This run uses the ASAP7 PDK with modified .lib files. The gates' delay, capacitance and power values were changed, so the results differ from those of the original ASAP7. The other PDK files (.lef, .gds, wire RC) are unchanged.

===== src/rtl/riscv_pkg.sv =====
// Shared RISC-V front-end definitions: opcodes, PC sequencer state encoding
// and the default reset vector.
package riscv_pkg;

  localparam logic [6:0]  OPC_JAL              = 7'b1101111;
  localparam logic [6:0]  OPC_JALR             = 7'b1100111;
  localparam logic [6:0]  OPC_BRANCH           = 7'b1100011;
  localparam logic [31:0] RESET_VECTOR_DEFAULT = 32'h0040_0000;

  typedef enum logic [1:0] {
    S_BOOT,
    S_RUN,
    S_HALT
  } pc_state_t;

  // JALR drops bit 0 of the computed address; the add wraps modulo 2^32.
  function automatic logic [31:0] jalr_target(input logic [31:0] base,
                                              input logic [31:0] offset);
    return (base + offset) & ~32'h1;
  endfunction

endpackage


===== src/rtl/npc_target_calc.sv =====
// Combinational jump/branch target computation for the PC sequencer,
// with a flag for targets that are not on a 4-byte boundary.
module npc_target_calc
  import riscv_pkg::*;
(
  input  logic [31:0] i_pc,
  input  logic [6:0]  i_opcode,
  input  logic [31:0] i_imm,
  input  logic [31:0] i_rs1Data,
  output logic [31:0] o_target,
  output logic        o_misaligned
);

  logic [31:0] w_target;

  // JALR is register-relative; every other taken transfer is PC-relative.
  always_comb begin
    w_target = i_pc + i_imm;
    if (i_opcode == OPC_JALR) begin
      w_target = jalr_target(i_rs1Data, i_imm);
    end
  end

  assign o_target     = w_target;
  assign o_misaligned = w_target[1];

endmodule


===== src/rtl/pc_sequencer.sv =====
// Program-counter register and next-PC FSM (BOOT/RUN/HALT).
// Optional statistics counters are built when PC_BRANCH_STATS_EN is defined.
module pc_sequencer
  import riscv_pkg::*;
#(
  parameter logic [31:0] RESET_VECTOR = RESET_VECTOR_DEFAULT,
  parameter int          CNT_WIDTH    = 32
) (
  input  logic                 clk,
  input  logic                 reset,
  input  logic                 branch_flag_i,
  input  logic [6:0]           opcode_i,
  input  logic [31:0]          imm_i,
  input  logic [31:0]          rs1_data_i,
  input  logic                 stall_i,
  input  logic                 restart_i,
  output logic [31:0]          pc_o,
  output logic [31:0]          pc_plus4_o,
  output logic                 fetch_valid_o,
  output logic                 misalign_o,
  output logic [31:0]          bad_addr_o,
  output logic [CNT_WIDTH-1:0] taken_cnt_o,
  output logic [CNT_WIDTH-1:0] instr_cnt_o
);

  pc_state_t   r_state;
  pc_state_t   w_stateNext;
  logic [31:0] r_pc;
  logic [31:0] w_pcNext;
  logic [31:0] w_pcPlus4;
  logic        r_misalign;
  logic        w_misalignNext;
  logic [31:0] r_badAddr;
  logic [31:0] w_badAddrNext;
  logic        w_fetchValid;
  logic [31:0] w_target;
  logic        w_targetMisaligned;

  assign w_pcPlus4 = r_pc + 32'd4;

  npc_target_calc u_targetCalc (
    .i_pc         (r_pc),
    .i_opcode     (opcode_i),
    .i_imm        (imm_i),
    .i_rs1Data    (rs1_data_i),
    .o_target     (w_target),
    .o_misaligned (w_targetMisaligned)
  );

  always_ff @(posedge clk or posedge reset) begin
    if (reset) begin
      r_state    <= S_BOOT;
      r_pc       <= RESET_VECTOR;
      r_misalign <= 1'b0;
      r_badAddr  <= 32'h0;
    end else begin
      r_state    <= w_stateNext;
      r_pc       <= w_pcNext;
      r_misalign <= w_misalignNext;
      r_badAddr  <= w_badAddrNext;
    end
  end

  always_comb begin
    w_stateNext    = r_state;
    w_pcNext       = r_pc;
    w_misalignNext = r_misalign;
    w_badAddrNext  = r_badAddr;
    w_fetchValid   = 1'b0;
    case (r_state)
      S_BOOT: begin
        w_stateNext = S_RUN;
      end
      S_RUN: begin
        w_fetchValid = 1'b1;
        if (!stall_i) begin
          // A bad taken target freezes the PC on the faulting instruction.
          if (branch_flag_i && w_targetMisaligned) begin
            w_stateNext    = S_HALT;
            w_misalignNext = 1'b1;
            w_badAddrNext  = w_target;
          end else begin
            w_pcNext = branch_flag_i ? w_target : w_pcPlus4;
          end
        end
      end
      S_HALT: begin
        if (restart_i) begin
          w_stateNext    = S_BOOT;
          w_pcNext       = RESET_VECTOR;
          w_misalignNext = 1'b0;
        end
      end
      default: begin
        w_stateNext = S_BOOT;
      end
    endcase
  end

  assign pc_o          = r_pc;
  assign pc_plus4_o    = w_pcPlus4;
  assign fetch_valid_o = w_fetchValid;
  assign misalign_o    = r_misalign;
  assign bad_addr_o    = r_badAddr;

`ifdef PC_BRANCH_STATS_EN
  logic                 w_advance;
  logic [CNT_WIDTH-1:0] r_instrCnt;
  logic [CNT_WIDTH-1:0] r_takenCnt;

  assign w_advance = (r_state == S_RUN) && !stall_i &&
                     !(branch_flag_i && w_targetMisaligned);

  // Both counters saturate rather than wrap.
  always_ff @(posedge clk or posedge reset) begin
    if (reset) begin
      r_instrCnt <= '0;
      r_takenCnt <= '0;
    end else if (w_advance) begin
      if (r_instrCnt != '1) begin
        r_instrCnt <= r_instrCnt + 1'b1;
      end
      if (branch_flag_i && (r_takenCnt != '1)) begin
        r_takenCnt <= r_takenCnt + 1'b1;
      end
    end
  end

  assign instr_cnt_o = r_instrCnt;
  assign taken_cnt_o = r_takenCnt;
`else
  assign instr_cnt_o = '0;
  assign taken_cnt_o = '0;
`endif

endmodule

===== config.mk =====
export PLATFORM = asap7
export DESIGN_NAME = pc_sequencer
export DESIGN_NICKNAME = d
export VERILOG_FILES = /design/src/rtl/riscv_pkg.sv /design/src/rtl/npc_target_calc.sv /design/src/rtl/pc_sequencer.sv
export SDC_FILE = /design/constraint.sdc
export NUM_CORES = 1
export LEC_CHECK = 0
export ABC_AREA = 0
export ABC_CLOCK_PERIOD_IN_PS = 404
export BUFFER_PORTS_ARGS = -buffer_cell BUFx2_ASAP7_75t_R
export CAP_MARGIN = 10
export CORE_ASPECT_RATIO = 0.6
export CORE_MARGIN = 1
export CORE_UTILIZATION = 35
export CORNER = TC
export DETAILED_ROUTE_END_ITERATION = 16
export PLACE_DENSITY_LB_ADDON = 0.3
export SLEW_MARGIN = 20
export SYNTH_ARGS = -nofsm -noshare
export SYNTH_HDL_FRONTEND = slang
export SYNTH_HIERARCHICAL = 1
export SYNTH_MINIMUM_KEEP_SIZE = 0
export SYNTH_SLANG_ARGS = --single-unit
export TC_NLDM_LIB_FILES = /design/modified/asap7sc7p5t_AO_RVT_TT_nldm_211120.lib /design/modified/asap7sc7p5t_INVBUF_RVT_TT_nldm_220122.lib /design/modified/asap7sc7p5t_OA_RVT_TT_nldm_211120.lib /design/modified/asap7sc7p5t_SIMPLE_RVT_TT_nldm_211120.lib /design/modified/asap7sc7p5t_SEQ_RVT_TT_nldm_220123.lib

===== constraint.sdc =====
# times in ps, capacitances in fF
create_clock -name clk -period 404 [get_ports clk]
set_input_delay 80.8 -clock clk [delete_from_list [all_inputs] [get_ports clk]]
set_output_delay 80.8 -clock clk [all_outputs]
set_load 2 [all_outputs]

===== asap7_excerpts/config.mk =====
# Some lines of asap7/config.mk
# The design's config.mk overrides what is set with ?=.
export DONT_USE_CELLS          = *x1p*_ASAP7* *xp*_ASAP7*
export DONT_USE_CELLS          += SDF* ICG*
export IO_PLACER_H             ?= M4
export IO_PLACER_V             ?= M5
export PLACE_DENSITY ?= 0.60
export MIN_ROUTING_LAYER       ?= M2
export MIN_CLK_ROUTING_LAYER   ?= M4
export MAX_ROUTING_LAYER       ?= M7

===== asap7_excerpts/tech.lef =====
# Some lines of asap7/lef/asap7_tech_1x_201209.lef
LAYER M1
  TYPE ROUTING ;
  DIRECTION VERTICAL ;
  PITCH 0.036 ;
  WIDTH 0.018 ;
END M1
LAYER M2
  TYPE ROUTING ;
  DIRECTION HORIZONTAL ;
  WIDTH 0.018 ;
  PITCH 0.045 0.036 ;
END M2
LAYER M3
  TYPE ROUTING ;
  DIRECTION VERTICAL ;
  PITCH 0.036 ;
  WIDTH 0.018 ;
END M3
LAYER M4
  TYPE ROUTING ;
  DIRECTION HORIZONTAL ;
  PITCH 0.048 ;
  WIDTH 0.024 ;
END M4
LAYER M5
  TYPE ROUTING ;
  DIRECTION VERTICAL ;
  PITCH 0.048 ;
  WIDTH 0.024 ;
END M5
LAYER M6
  TYPE ROUTING ;
  DIRECTION HORIZONTAL ;
  PITCH 0.064 ;
  WIDTH 0.032 ;
END M6
LAYER M7
  TYPE ROUTING ;
  DIRECTION VERTICAL ;
  PITCH 0.064 ;
  WIDTH 0.032 ;
  TYPE ROUTING ;
  DIRECTION VERTICAL ;
END M7
# Some lines of asap7/lef/asap7sc7p5t_28_R_1x_220121a.lef
SITE asap7sc7p5t
  CLASS CORE ;
  SIZE 0.054 BY 0.270 ;
END asap7sc7p5t

===== asap7_excerpts/setRC.tcl =====
# Some lines of asap7/setRC.tcl
# Resistance in kohm and capacitance in fF, per um of wire. Final timing uses extracted values instead.
set_layer_rc -layer M2 -resistance 4.62311E-02 -capacitance 1.84542E-01
set_layer_rc -layer M3 -resistance 3.63251E-02 -capacitance 1.53955E-01
set_layer_rc -layer M4 -resistance 2.03083E-02 -capacitance 1.89434E-01
set_layer_rc -layer M5 -resistance 1.93005E-02 -capacitance 1.71593E-01
set_layer_rc -layer M6 -resistance 1.18619E-02 -capacitance 1.76146E-01
set_layer_rc -layer M7 -resistance 1.25311E-02 -capacitance 1.47030E-01
set_wire_rc -signal -resistance 3.23151E-02 -capacitance 1.73323E-01
set_wire_rc -clock -resistance 5.13971E-02 -capacitance 1.44549E-01

===== asap7_excerpts/modified/cells.lib =====
/* modified .lib (not the original values) */
/* An excerpt, not the whole library; the values are the modified ones that the flow read. It holds,
   for a selection of cell families, the type with the most total area after synthesis. It also
   covers part of the worst setup path after layout. Some of that path's arcs have their delay
   table, with only the index points near the path's slews and loads. Where several tables fit an
   arc's edges, the slowest sets its delay; tables that set no delay on this path are left out.
   Further tables are examples, with their first few index points only. Units and nominal
   conditions, the same in each file, are given once. Everything else is left out. */
/* /design/modified/asap7sc7p5t_AO_RVT_TT_nldm_211120.lib (modified) */
library (asap7sc7p5t_AO_RVT_TT_nldm_211120) {
  delay_model : table_lookup;
  capacitive_load_unit (1,ff);
  leakage_power_unit : "1pW";
  time_unit : "1ps";
  voltage_unit : "1V";
  nom_voltage : 0.7;
  lu_table_template (delay_template_7x7_x1) {
    variable_1 : input_net_transition;
    variable_2 : total_output_net_capacitance;
  }
  power_lut_template (power_template_7x7_x1) {
    variable_1 : input_transition_time;
    variable_2 : total_output_net_capacitance;
  }
  cell (AO21x1_ASAP7_75t_R) {
    area : 0.08748;
    leakage_power () {
      value : 132.253;
    }
    pin (Y) {
      direction : output;
      function : "(A1 * A2) + (B)";
      max_capacitance : 46.08;
      internal_power () {
        related_pin : "B";
        when : "(!A1 * !A2)";
        rise_power (power_template_7x7_x1) {
          index_1 ("5, 10");
          index_2 ("0.72, 1.44, 2.88");
          values ( \
            "0.0626646, 0.0651781, 0.0672359", \
            "0.0600854, 0.0624569, 0.0645904" \
          );
        }
      }
    }
    pin (A1) {
      direction : input;
      capacitance : 0.505983;
    }
    pin (A2) {
      direction : input;
      capacitance : 0.518718;
    }
    pin (B) {
      direction : input;
      capacitance : 0.519371;
    }
  }
  cell (AO221x1_ASAP7_75t_R) {
    area : 0.1458;
    pin (Y) {
      direction : output;
      function : "(A1 * A2) + (B1 * B2) + (C)";
      max_capacitance : 46.08;
      timing () {
        related_pin : "C";
        timing_sense : positive_unate;
        timing_type : combinational;
        when : "(A1 * !A2 * B1 * !B2)";
        cell_fall (delay_template_7x7_x1) {
          index_1 ("5, 10, 20");
          index_2 ("0.72, 1.44");
          values ( \
            "29.6291, 33.2479", \
            "30.8801, 34.5149", \
            "33.3619, 37.0134" \
          );
        }
      }
    }
    pin (A1) {
      direction : input;
      capacitance : 0.429438;
    }
    pin (A2) {
      direction : input;
      capacitance : 0.398221;
    }
    pin (B1) {
      direction : input;
      capacitance : 0.471231;
    }
    pin (B2) {
      direction : input;
      capacitance : 0.441308;
    }
    pin (C) {
      direction : input;
      capacitance : 0.438309;
    }
  }
}
/* /design/modified/asap7sc7p5t_INVBUF_RVT_TT_nldm_220122.lib (modified) */
library (asap7sc7p5t_INVBUF_RVT_TT_nldm_211120) {
  lu_table_template (delay_template_7x7_x1) {
    variable_1 : input_net_transition;
    variable_2 : total_output_net_capacitance;
  }
  cell (BUFx2_ASAP7_75t_R) {
    area : 0.0729;
    leakage_power () {
      value : 241.474;
    }
    pin (Y) {
      direction : output;
      function : "A";
      max_capacitance : 92.16;
      timing () {
        related_pin : "A";
        timing_sense : positive_unate;
        timing_type : combinational;
        cell_rise (delay_template_7x7_x1) {
          index_1 ("5, 10, 20");
          index_2 ("1.44, 2.88, 5.76");
          values ( \
            "11.9974, 14.3463, 18.579", \
            "13.2567, 15.5563, 19.8666", \
            "15.5454, 17.8605, 22.0746" \
          );
        }
      }
    }
    pin (A) {
      direction : input;
      capacitance : 0.518251;
    }
  }
  cell (INVx1_ASAP7_75t_R) {
    area : 0.04374;
    leakage_power () {
      value : 83.9004;
    }
    pin (Y) {
      direction : output;
      function : "!A";
      max_capacitance : 46.08;
      timing () {
        related_pin : "A";
        timing_sense : negative_unate;
        timing_type : combinational;
        cell_fall (delay_template_7x7_x1) {
          index_1 ("40, 80");
          index_2 ("0.72, 1.44, 2.88");
          values ( \
            "14.8613, 19.9613, 27.5332", \
            "19.4404, 26.564, 37.1802" \
          );
        }
      }
    }
    pin (A) {
      direction : input;
      capacitance : 0.551736;
    }
  }
}
/* /design/modified/asap7sc7p5t_OA_RVT_TT_nldm_211120.lib (modified) */
library (asap7sc7p5t_OA_RVT_TT_nldm_211120) {
  lu_table_template (delay_template_7x7_x1) {
    variable_1 : input_net_transition;
    variable_2 : total_output_net_capacitance;
  }
  cell (OA211x2_ASAP7_75t_R) {
    area : 0.11664;
    pin (Y) {
      direction : output;
      function : "(A1 * B * C) + (A2 * B * C)";
      max_capacitance : 92.16;
      timing () {
        related_pin : "A2";
        timing_sense : positive_unate;
        timing_type : combinational;
        cell_fall (delay_template_7x7_x1) {
          index_1 ("5, 10, 20, 40");
          index_2 ("1.44, 2.88");
          values ( \
            "29.6643, 33.3965", \
            "30.9138, 34.6349", \
            "33.6459, 37.3628", \
            "39.9068, 43.5776" \
          );
        }
      }
    }
    pin (A1) {
      direction : input;
      capacitance : 0.492973;
    }
    pin (A2) {
      direction : input;
      capacitance : 0.522077;
    }
    pin (B) {
      direction : input;
      capacitance : 0.39775;
    }
    pin (C) {
      direction : input;
      capacitance : 0.408499;
    }
  }
  cell (OA21x2_ASAP7_75t_R) {
    area : 0.10206;
    leakage_power () {
      value : 167.153;
    }
    pin (Y) {
      direction : output;
      function : "(A1 * B) + (A2 * B)";
      max_capacitance : 92.16;
    }
    pin (A1) {
      direction : input;
      capacitance : 0.560231;
    }
    pin (A2) {
      direction : input;
      capacitance : 0.59074;
    }
    pin (B) {
      direction : input;
      capacitance : 0.578381;
    }
  }
}
/* /design/modified/asap7sc7p5t_SIMPLE_RVT_TT_nldm_211120.lib (modified) */
library (asap7sc7p5t_SIMPLE_RVT_TT_nldm_211120) {
  lu_table_template (delay_template_7x7_x1) {
    variable_1 : input_net_transition;
    variable_2 : total_output_net_capacitance;
  }
  power_lut_template (power_template_7x7_x1) {
    variable_1 : input_transition_time;
    variable_2 : total_output_net_capacitance;
  }
  cell (AND2x2_ASAP7_75t_R) {
    area : 0.08748;
    leakage_power () {
      value : 145.292;
    }
    pin (Y) {
      direction : output;
      function : "(A * B)";
      max_capacitance : 92.16;
    }
    pin (A) {
      direction : input;
      capacitance : 0.488159;
    }
    pin (B) {
      direction : input;
      capacitance : 0.531585;
    }
  }
  cell (AND4x1_ASAP7_75t_R) {
    area : 0.10206;
    pin (Y) {
      direction : output;
      function : "(A * B * C * D)";
      max_capacitance : 46.08;
      timing () {
        related_pin : "C";
        timing_sense : positive_unate;
        timing_type : combinational;
        cell_fall (delay_template_7x7_x1) {
          index_1 ("5, 10, 20");
          index_2 ("0.72, 1.44");
          values ( \
            "12.2362, 14.3704", \
            "13.6669, 15.824", \
            "16.4301, 18.5691" \
          );
        }
      }
    }
    pin (A) {
      direction : input;
      capacitance : 0.600566;
    }
    pin (B) {
      direction : input;
      capacitance : 0.558046;
    }
    pin (C) {
      direction : input;
      capacitance : 0.554797;
    }
    pin (D) {
      direction : input;
      capacitance : 0.573457;
    }
  }
  cell (FAx1_ASAP7_75t_R) {
    area : 0.20412;
    pin (CON) {
      direction : output;
      function : "(!A * !B) + (!A * !CI) + (!B * !CI)";
      max_capacitance : 46.08;
      timing () {
        related_pin : "CI";
        timing_sense : negative_unate;
        timing_type : combinational;
        when : "(!A * B)";
        cell_rise (delay_template_7x7_x1) {
          index_1 ("5, 10, 20");
          index_2 ("0.72, 1.44, 2.88");
          values ( \
            "20.3821, 26.7947, 39.3579", \
            "22.0795, 28.4654, 41.0389", \
            "25.3993, 31.8811, 44.4375" \
          );
        }
      }
    }
    pin (SN) {
      direction : output;
      function : "(A * B * !CI) + (A * !B * CI) + (!A * B * CI) + (!A * !B * !CI)";
      max_capacitance : 46.08;
    }
    pin (A) {
      direction : input;
      capacitance : 2.21062;
    }
    pin (B) {
      direction : input;
      capacitance : 2.41602;
    }
    pin (CI) {
      direction : input;
      capacitance : 1.8083;
    }
  }
  cell (MAJx2_ASAP7_75t_R) {
    area : 0.13122;
    leakage_power () {
      value : 310.693;
    }
    pin (Y) {
      direction : output;
      function : "(A * B) + (A * C) + (B * C)";
      max_capacitance : 92.16;
    }
    pin (A) {
      direction : input;
      capacitance : 0.723118;
    }
    pin (B) {
      direction : input;
      capacitance : 1.36453;
    }
    pin (C) {
      direction : input;
      capacitance : 1.1604;
    }
  }
  cell (NAND2x1_ASAP7_75t_R) {
    area : 0.08748;
    leakage_power () {
      value : 156.013;
    }
    pin (Y) {
      direction : output;
      function : "(!A) + (!B)";
      max_capacitance : 46.08;
      timing () {
        related_pin : "A";
        timing_sense : negative_unate;
        timing_type : combinational;
        cell_rise (delay_template_7x7_x1) {
          index_1 ("5, 10, 20");
          index_2 ("0.72, 1.44");
          values ( \
            "9.33939, 12.0072", \
            "10.8833, 13.6386", \
            "14.1756, 16.879" \
          );
        }
      }
    }
    pin (A) {
      direction : input;
      capacitance : 1.19812;
    }
    pin (B) {
      direction : input;
      capacitance : 1.1983;
    }
  }
  cell (NOR2x1_ASAP7_75t_R) {
    area : 0.08748;
    leakage_power () {
      value : 148.534;
    }
    pin (Y) {
      direction : output;
      function : "(!A * !B)";
      max_capacitance : 46.08;
      timing () {
        related_pin : "A";
        timing_sense : negative_unate;
        timing_type : combinational;
        cell_rise (delay_template_7x7_x1) {
          index_1 ("5, 10");
          index_2 ("0.72, 1.44");
          values ( \
            "6.7422, 8.78036", \
            "7.83449, 9.88874" \
          );
        }
      }
    }
    pin (A) {
      direction : input;
      capacitance : 1.31178;
    }
    pin (B) {
      direction : input;
      capacitance : 1.33251;
    }
  }
  cell (OR3x1_ASAP7_75t_R) {
    area : 0.08748;
    leakage_power () {
      value : 135.338;
    }
    pin (Y) {
      direction : output;
      function : "(A) + (B) + (C)";
      max_capacitance : 46.08;
      timing () {
        related_pin : "A";
        timing_sense : positive_unate;
        timing_type : combinational;
        cell_fall (delay_template_7x7_x1) {
          index_1 ("10, 20");
          index_2 ("0.72, 1.44, 2.88");
          values ( \
            "20.6249, 23.3936, 27.9528", \
            "22.835, 25.597, 30.1507" \
          );
        }
      }
    }
    pin (A) {
      direction : input;
      capacitance : 0.538273;
    }
    pin (B) {
      direction : input;
      capacitance : 0.503286;
    }
    pin (C) {
      direction : input;
      capacitance : 0.503547;
    }
  }
  cell (TIEHIx1_ASAP7_75t_R) {
    area : 0.04374;
    leakage_power () {
      value : 1.36786;
    }
    pin (H) {
      direction : output;
      function : "1";
    }
  }
  cell (XOR2x2_ASAP7_75t_R) {
    area : 0.16038;
    leakage_power () {
      value : 440.303;
    }
    pin (Y) {
      direction : output;
      function : "(A * !B) + (!A * B)";
      max_capacitance : 92.16;
      timing () {
        related_pin : "A";
        timing_sense : negative_unate;
        timing_type : combinational;
        when : "B";
        cell_rise (delay_template_7x7_x1) {
          index_1 ("10, 20");
          index_2 ("1.44, 2.88");
          values ( \
            "26.7005, 29.7064", \
            "29.2727, 32.2465" \
          );
        }
      }
      internal_power () {
        related_pin : "B";
        when : "!A";
        rise_power (power_template_7x7_x1) {
          index_1 ("5, 10, 20");
          index_2 ("1.44, 2.88, 5.76");
          values ( \
            "0.186175, 0.191998, 0.199441", \
            "0.183541, 0.189684, 0.197231", \
            "0.18092, 0.186391, 0.190773" \
          );
        }
      }
    }
    pin (A) {
      direction : input;
      capacitance : 0.84717;
    }
    pin (B) {
      direction : input;
      capacitance : 0.894269;
    }
  }
}
/* /design/modified/asap7sc7p5t_SEQ_RVT_TT_nldm_220123.lib (modified) */
library (asap7sc7p5t_SEQ_RVT_TT_nldm_220123) {
  lu_table_template (delay_template_7x7) {
    variable_1 : input_net_transition;
    variable_2 : total_output_net_capacitance;
  }
  power_lut_template (passive_power_template_7x1) {
    variable_1 : input_transition_time;
  }
  cell (DFFASRHQNx1_ASAP7_75t_R) {
    area : 0.37908;
    leakage_power () {
      value : 525.17;
    }
    pin (QN) {
      direction : output;
      function : "IQN";
      max_capacitance : 46.08;
      timing () {
        related_pin : "CLK";
        timing_sense : non_unate;
        timing_type : rising_edge;
        cell_rise (delay_template_7x7) {
          index_1 ("10, 20, 40");
          index_2 ("0.72, 1.44");
          values ( \
            "48.7698, 53.54", \
            "51.8568, 56.6428", \
            "56.9896, 61.761" \
          );
        }
      }
    }
    pin (CLK) {
      direction : input;
      capacitance : 0.513818;
      internal_power () {
        when : "(!D * !RESETN * !SETN * !QN)";
        rise_power (passive_power_template_7x1) {
          index_1 ("5, 10");
          values ( \
            "0.176229, 0.174311" \
          );
        }
      }
    }
    pin (D) {
      direction : input;
      capacitance : 0.623464;
    }
    pin (RESETN) {
      direction : input;
      capacitance : 0.821167;
    }
    pin (SETN) {
      direction : input;
      capacitance : 1.19819;
    }
    ff (IQN,IQNN) {
      clear : "!SETN";
      clocked_on : "CLK";
      next_state : "!D";
      preset : "!RESETN";
    }
  }
}

The following results are with the modified .lib, not the original.
# --- The excerpt's cells in the synthesized netlist ---
synth_cells_by_type:
  columns: ["lib_cell", "n", "total_area_um2"]
  rows:
  - ["DFFASRHQNx1", 67, 25.398]
  - ["XOR2x2", 80, 12.830]
  - ["AO21x1", 139, 12.160]
  - ["BUFx2", 137, 9.987]
  - ["AND2x2", 114, 9.973]
  - ["MAJx2", 58, 7.611]
  - ["OA21x2", 55, 5.613]
  - ["INVx1", 112, 4.899]
  - ["AO221x1", 26, 3.791]
  - ["OR3x1", 33, 2.887]
  - ["AND4x1", 25, 2.552]
  - ["NAND2x1", 27, 2.362]
  - ["OA211x2", 14, 1.633]
  - ["NOR2x1", 12, 1.050]
  - ["FAx1", 2, 0.408]
  - ["TIEHIx1", 1, 0.044]
  - ["other types (31)", 319, 40.941]
  - ["all cells", 1221, 144.138]

# --- Worst setup path after layout, arc by arc ---
# Extracted parasitics: loads include the wires, and delays are computed at the effective capacitance, not at the whole load.
layout_launch:
  kind: "reg2reg"
  launch_clock_arrival_ps: 36.3
layout_arcs:
  columns: ["lib_cell", "pins", "edges", "input_wire_delay_ps", "in_slew_ps", "load_fF", "cell_delay_ps", "t_out_ps"]
  rows:
  - ["DFFASRHQNx1", "CLK -> QN", "rise -> rise", 0.0, 11.9, 1.16, 52.2, 88.5]
  - ["INVx2", "A -> Y", "rise -> fall", 0.1, 21.4, 1.88, 12.1, 100.7]
  - ["AND2x4", "B -> Y", "fall -> fall", 0.2, 13.2, 1.91, 15.8, 116.7]
  - ["FAx1", "CI -> CON", "fall -> rise", 0.1, 6.4, 1.45, 27.4, 144.2]
  - ["INVx1", "A -> Y", "rise -> fall", 0.2, 50.4, 1.23, 20.0, 164.4]
  - ["MAJx2", "C -> Y", "fall -> fall", 0.1, 22.2, 2.04, 36.9, 201.3]
  - ["OA211x2", "A2 -> Y", "fall -> fall", 0.5, 16.6, 1.40, 32.6, 234.4]
  - ["OR4x1", "B -> Y", "fall -> fall", 0.2, 14.3, 1.50, 31.2, 265.8]
  - ["AO21x2", "A1 -> Y", "fall -> fall", 0.2, 15.3, 2.34, 29.8, 295.7]
  - ["AND4x1", "C -> Y", "fall -> fall", 0.3, 14.9, 0.60, 14.7, 310.7]
  - ["OR4x1", "A -> Y", "fall -> fall", 0.0, 7.0, 0.83, 25.1, 335.9]
  - ["OR3x1", "A -> Y", "fall -> fall", 0.1, 11.3, 1.01, 22.0, 357.9]
  - ["XOR2x2", "A -> Y", "fall -> rise", 0.1, 10.7, 2.44, 28.8, 386.8]
  - ["INVx2", "A -> Y", "rise -> fall", 0.4, 13.8, 0.83, 7.8, 395.0]
  - ["AND4x1", "A -> Y", "fall -> fall", 0.1, 7.1, 0.52, 11.1, 406.2]
  - ["AO221x1", "C -> Y", "fall -> fall", 0.0, 6.3, 0.76, 30.1, 436.4]
  - ["INVx1", "A -> Y", "fall -> rise", 0.1, 12.9, 0.67, 10.4, 446.9]
layout_path_end:
  t_arrival_ps: 446.9
  required_ps: 424.0
  slack_ps: -23.0

The following results are with the modified .lib, not the original.
==> results.py <==
metrics = {
    "run_status": {
        "status": "finished with violations",
        "violations": "negative setup slack",
    },
    "synth": {
        "synth.distinct_cells": 47,
        "ys_async_sr_fraction_pct": 100,
        "synth_flop_cell": "DFFASRHQNx1",
        "ys_seq_area_share_pct": 17.6,
        "synth_cells": 1221,
        "synth-adder-area-share_pct": 5.56,
        "yosys.area.top_type_share_pct": 17.6,
        "ys_warn_count": 33,
        "avgSynthCellArea_sq_um": 0.118,
        "synth_area_sq_um": 144,
        "synthXorXnorAreaFrac_pct": 16.4,
        "yosys-top-cells-count": "AO21x1 (139), BUFx2 (137), AND2x2 (114), INVx1 (112), XOR2x2 (80)",
        "synth.area.top_cells": "DFFASRHQNx1 (18%), XOR2x2 (8.9%), AO21x1 (8.4%)",
        "synth_comb_area_leader": "compound AO/OA/AOI/OAI gates",
        "synth-compound-area-share_pct": 26.6,
        "yosysMostFrequentCell": "AO21x1",
        "synth_top_area_cell": "DFFASRHQNx1",
        "synth-simple-area-share_pct": 22.5,
        "ys_ff_latch": 67,
    },
    "critical_path": {
        "critPathMaxFanout": 3,
        "critPathLaunchType": "register",
        "crit_path_top_delay_cell": "DFFASRHQNx1",
        "critical_path.cell_chain": "INVx2, AND2x4, FAx1, INVx1, MAJx2, OA211x2, OR4x1, AO21x2, AND4x1, OR4x1, OR3x1, XOR2x2, INVx2, AND4x1, AO221x1, INVx1",
        "worstSetupPathType": "register to register",
        "crit_required_ps": 424,
        "worst_ep_arrival_time_ps": 447,
        "cp-end-kind": "register",
        "critPathMaxStageDelay_ps": 52,
    },
    "clocking": {
        "cts_root_buf": "BUFx8",
        "cts.sinks": 67,
        "clockBufferDepth": 2,
        "cts_made_buffers": 9,
        "cts.clk_slew.worst_paths_ps": 12,
        "cts_hold_buf": 0,
        "insertion_delay_ps": 37,
        "cts_tree": "done",
        "htreeDepth": 3,
    },
    "cells_and_area": {
        "regArea_sq_um": 25.4,
        "fillers": 2168,
        "drive_above_1_share_pct": 53.8,
        "n_antenna_cell": 0,
        "design_area_sq_um": 175,
        "areaGrowthSynthToFinish_pct": 21.7,
        "layout.nets": 1652,
        "multi_input_area_sq_um": 103,
    },
    "global_route": {
        "grt_pass1_wl_mm": 6.37,
        "grt_usage_pct": 10.2,
        "grt_overflow_total": 0,
        "grt_pass1_vias": 10992,
        "grt_max_degree": 35,
    },
    "detailed_routing": {
        "viasPerCell": 7.59,
        "wl_per_cell_um": 2.57,
        "vias": 13073,
        "dr.pass1.iters": 4,
        "drtAntennaViolNets": 0,
        "drc": 0,
        "wl_mm": 4.43,
        "drt_iter0_markers": 348,
    },
    "sta": {
        "fin_crit_sh_pct": 106,
        "finalSetupTns_ps": -81.1,
        "clock_skew_ps": 2.45,
        "relSlewSlack_pct": 64.2,
        "holdWs_ps": 52.5,
        "finalSetupViolCount": 6,
        "hold_viol_final": 0,
        "drv_slew": 0,
        "worst_pin_slew_ps": 115,
        "max_freq_mhz": 2340,
        "grt_setup_unrepaired": "true",
        "layout_setup_ws_ps": -23.0,
        "period_needed_ps": 427,
    },
    "placement": {
        "place.port_buffers": 173,
        "hpwlAfterDp_mm": 3.83,
        "gp_congestion": 0.598,
        "placed_area_sq_um": 172,
    },
    "power": {
        "power.density_nw_per_um2": 11700,
        "irDropWorstVdd_v": 0.00390,
        "power_mw": 2.05,
        "total_leakage_power_nw": 212,
    },
    "flow_run": {
        "drv_cap": 0,
    },
    "floorplanning": {
        "initial_core_util_pct": 35.8,
        "floorplan.rows": 57,
        "core-area_sq_um": 402,
        "ios": 238,
        "chipHeight_um": 17.7,
        "fp.dieArea_sq_um": 500,
        "die_w_um": 28.2,
    },
    "min_path": {
        "min_path_type": "register to register",
    },
}
[critical path, delay by kind of cell (launching register included)]
kind | cells | cell delay (ps)
simple gates | 6 | 120
compound gates | 3 | 92
fa+ha+maj | 2 | 64
flops | 1 | 52
buf+inv | 4 | 50
xor+xnor | 1 | 29
[cell families (layout without fill, tap and decap cells)]
| group | Yosys count | after routing |
|---|---|---|
| DFF | 67 | 67 |
| buffers and inverters | 262 | 491 |
| AOI/OAI and AO/OA | 334 | 334 |
| other | 2 | 131 |
| xor gates and xnor gates | 147 | 147 |
| adders and majority gates | 60 | 60 |
| and+or+nand+nor | 349 | 349 |
[placed cells by master, fill, tap and decap left out, drive strengths merged, types with 20 or more instances in the layout]
cell type  count
AND2         114
AND3          67
AND4          27
AO21         141
AO221         27
BUF          373
DFFASRHQN     67
INV          118
MAJ           58
NAND2         27
OA21          55
OAI21         24
OR2           32
OR3           33
OR4           20
TIEHI         67
TIELO         64
XNOR2         67
XOR2          80
[final timing paths]
kind / start / endpoint / slack (ps) / depth (start not counted)
max in group asynchronous: reset / pc_o[25] / 257 / 3
hold / removal: misalign_o / misalign_o / 52 / 1
hold reg to reg: misalign_o / misalign_o / 52 / 1
setup / recovery: pc_o[0] / pc_o[22] / -23 / 16
min in group asynchronous: reset / bad_addr_o[9] / 67 / 2
setup reg to reg: pc_o[0] / pc_o[22] / -23 / 16
[routing by layer]
metal | global-route usage (%) | wire, um | up-vias | share of wire (%)
M5 | 2.53 | 171 | 0 | 3.9
M3 | 15.5 | 1660 | 1100 | 37
M1 | - | - | 4767 | -
M2 | 29.1 | 1960 | 7016 | 44
M4 | 3.27 | 637 | 190 | 14
M6 | 0 | 0 | 0 | 0
M7 | 0 | 0 | - | 0
[report_power, final]
part	switching, mW	internal (mW)
combinational	0.879	0.766
clock	0.0882	0.0572
sequential	0.0465	0.212
[sequential cells by signal, indices dropped and copies added, names as in the netlist]
| register | cells |
|---|---|
| bad_addr_o | 32 |
| misalign_o | 1 |
| pc_o | 32 |
| r_state | 2 |
[through the flow]
step           utilization, %  setup slack, ps  instances
2_1_floorplan               -            -38.7       1350
3_3_place_gp             42.8            -63.8       1696
3_5_place_dp             42.8            -64.3       1696
4_1_cts                  43.5            -19.8       1717
5_1_grt                  43.6            -32.4       1722
6_report                 43.6            -23.0       1722
[cell type report]
type,instances,share of cell area (%)
Sequential cell,67,14.5
Clock inverter,6,0.332
Tap cell,143,2.38
Clock buffer,10,0.939
Inverter,112,2.86
Multi-Input combinational cell,890,58.5
Timing Repair Buffer,363,17.3
Tie cell,131,3.27
[timing repair]
| action | 4_1_cts | 5_1_grt |
|---|---|---|
| gates resized for setup | 4 | 7 |
| setup endpoints to repair | 8 | 21 |
| setup buffers | 5 | 5 |
| pin swaps | 17 | 9 |
Note: power is estimated with default switching activity, not from simulation.
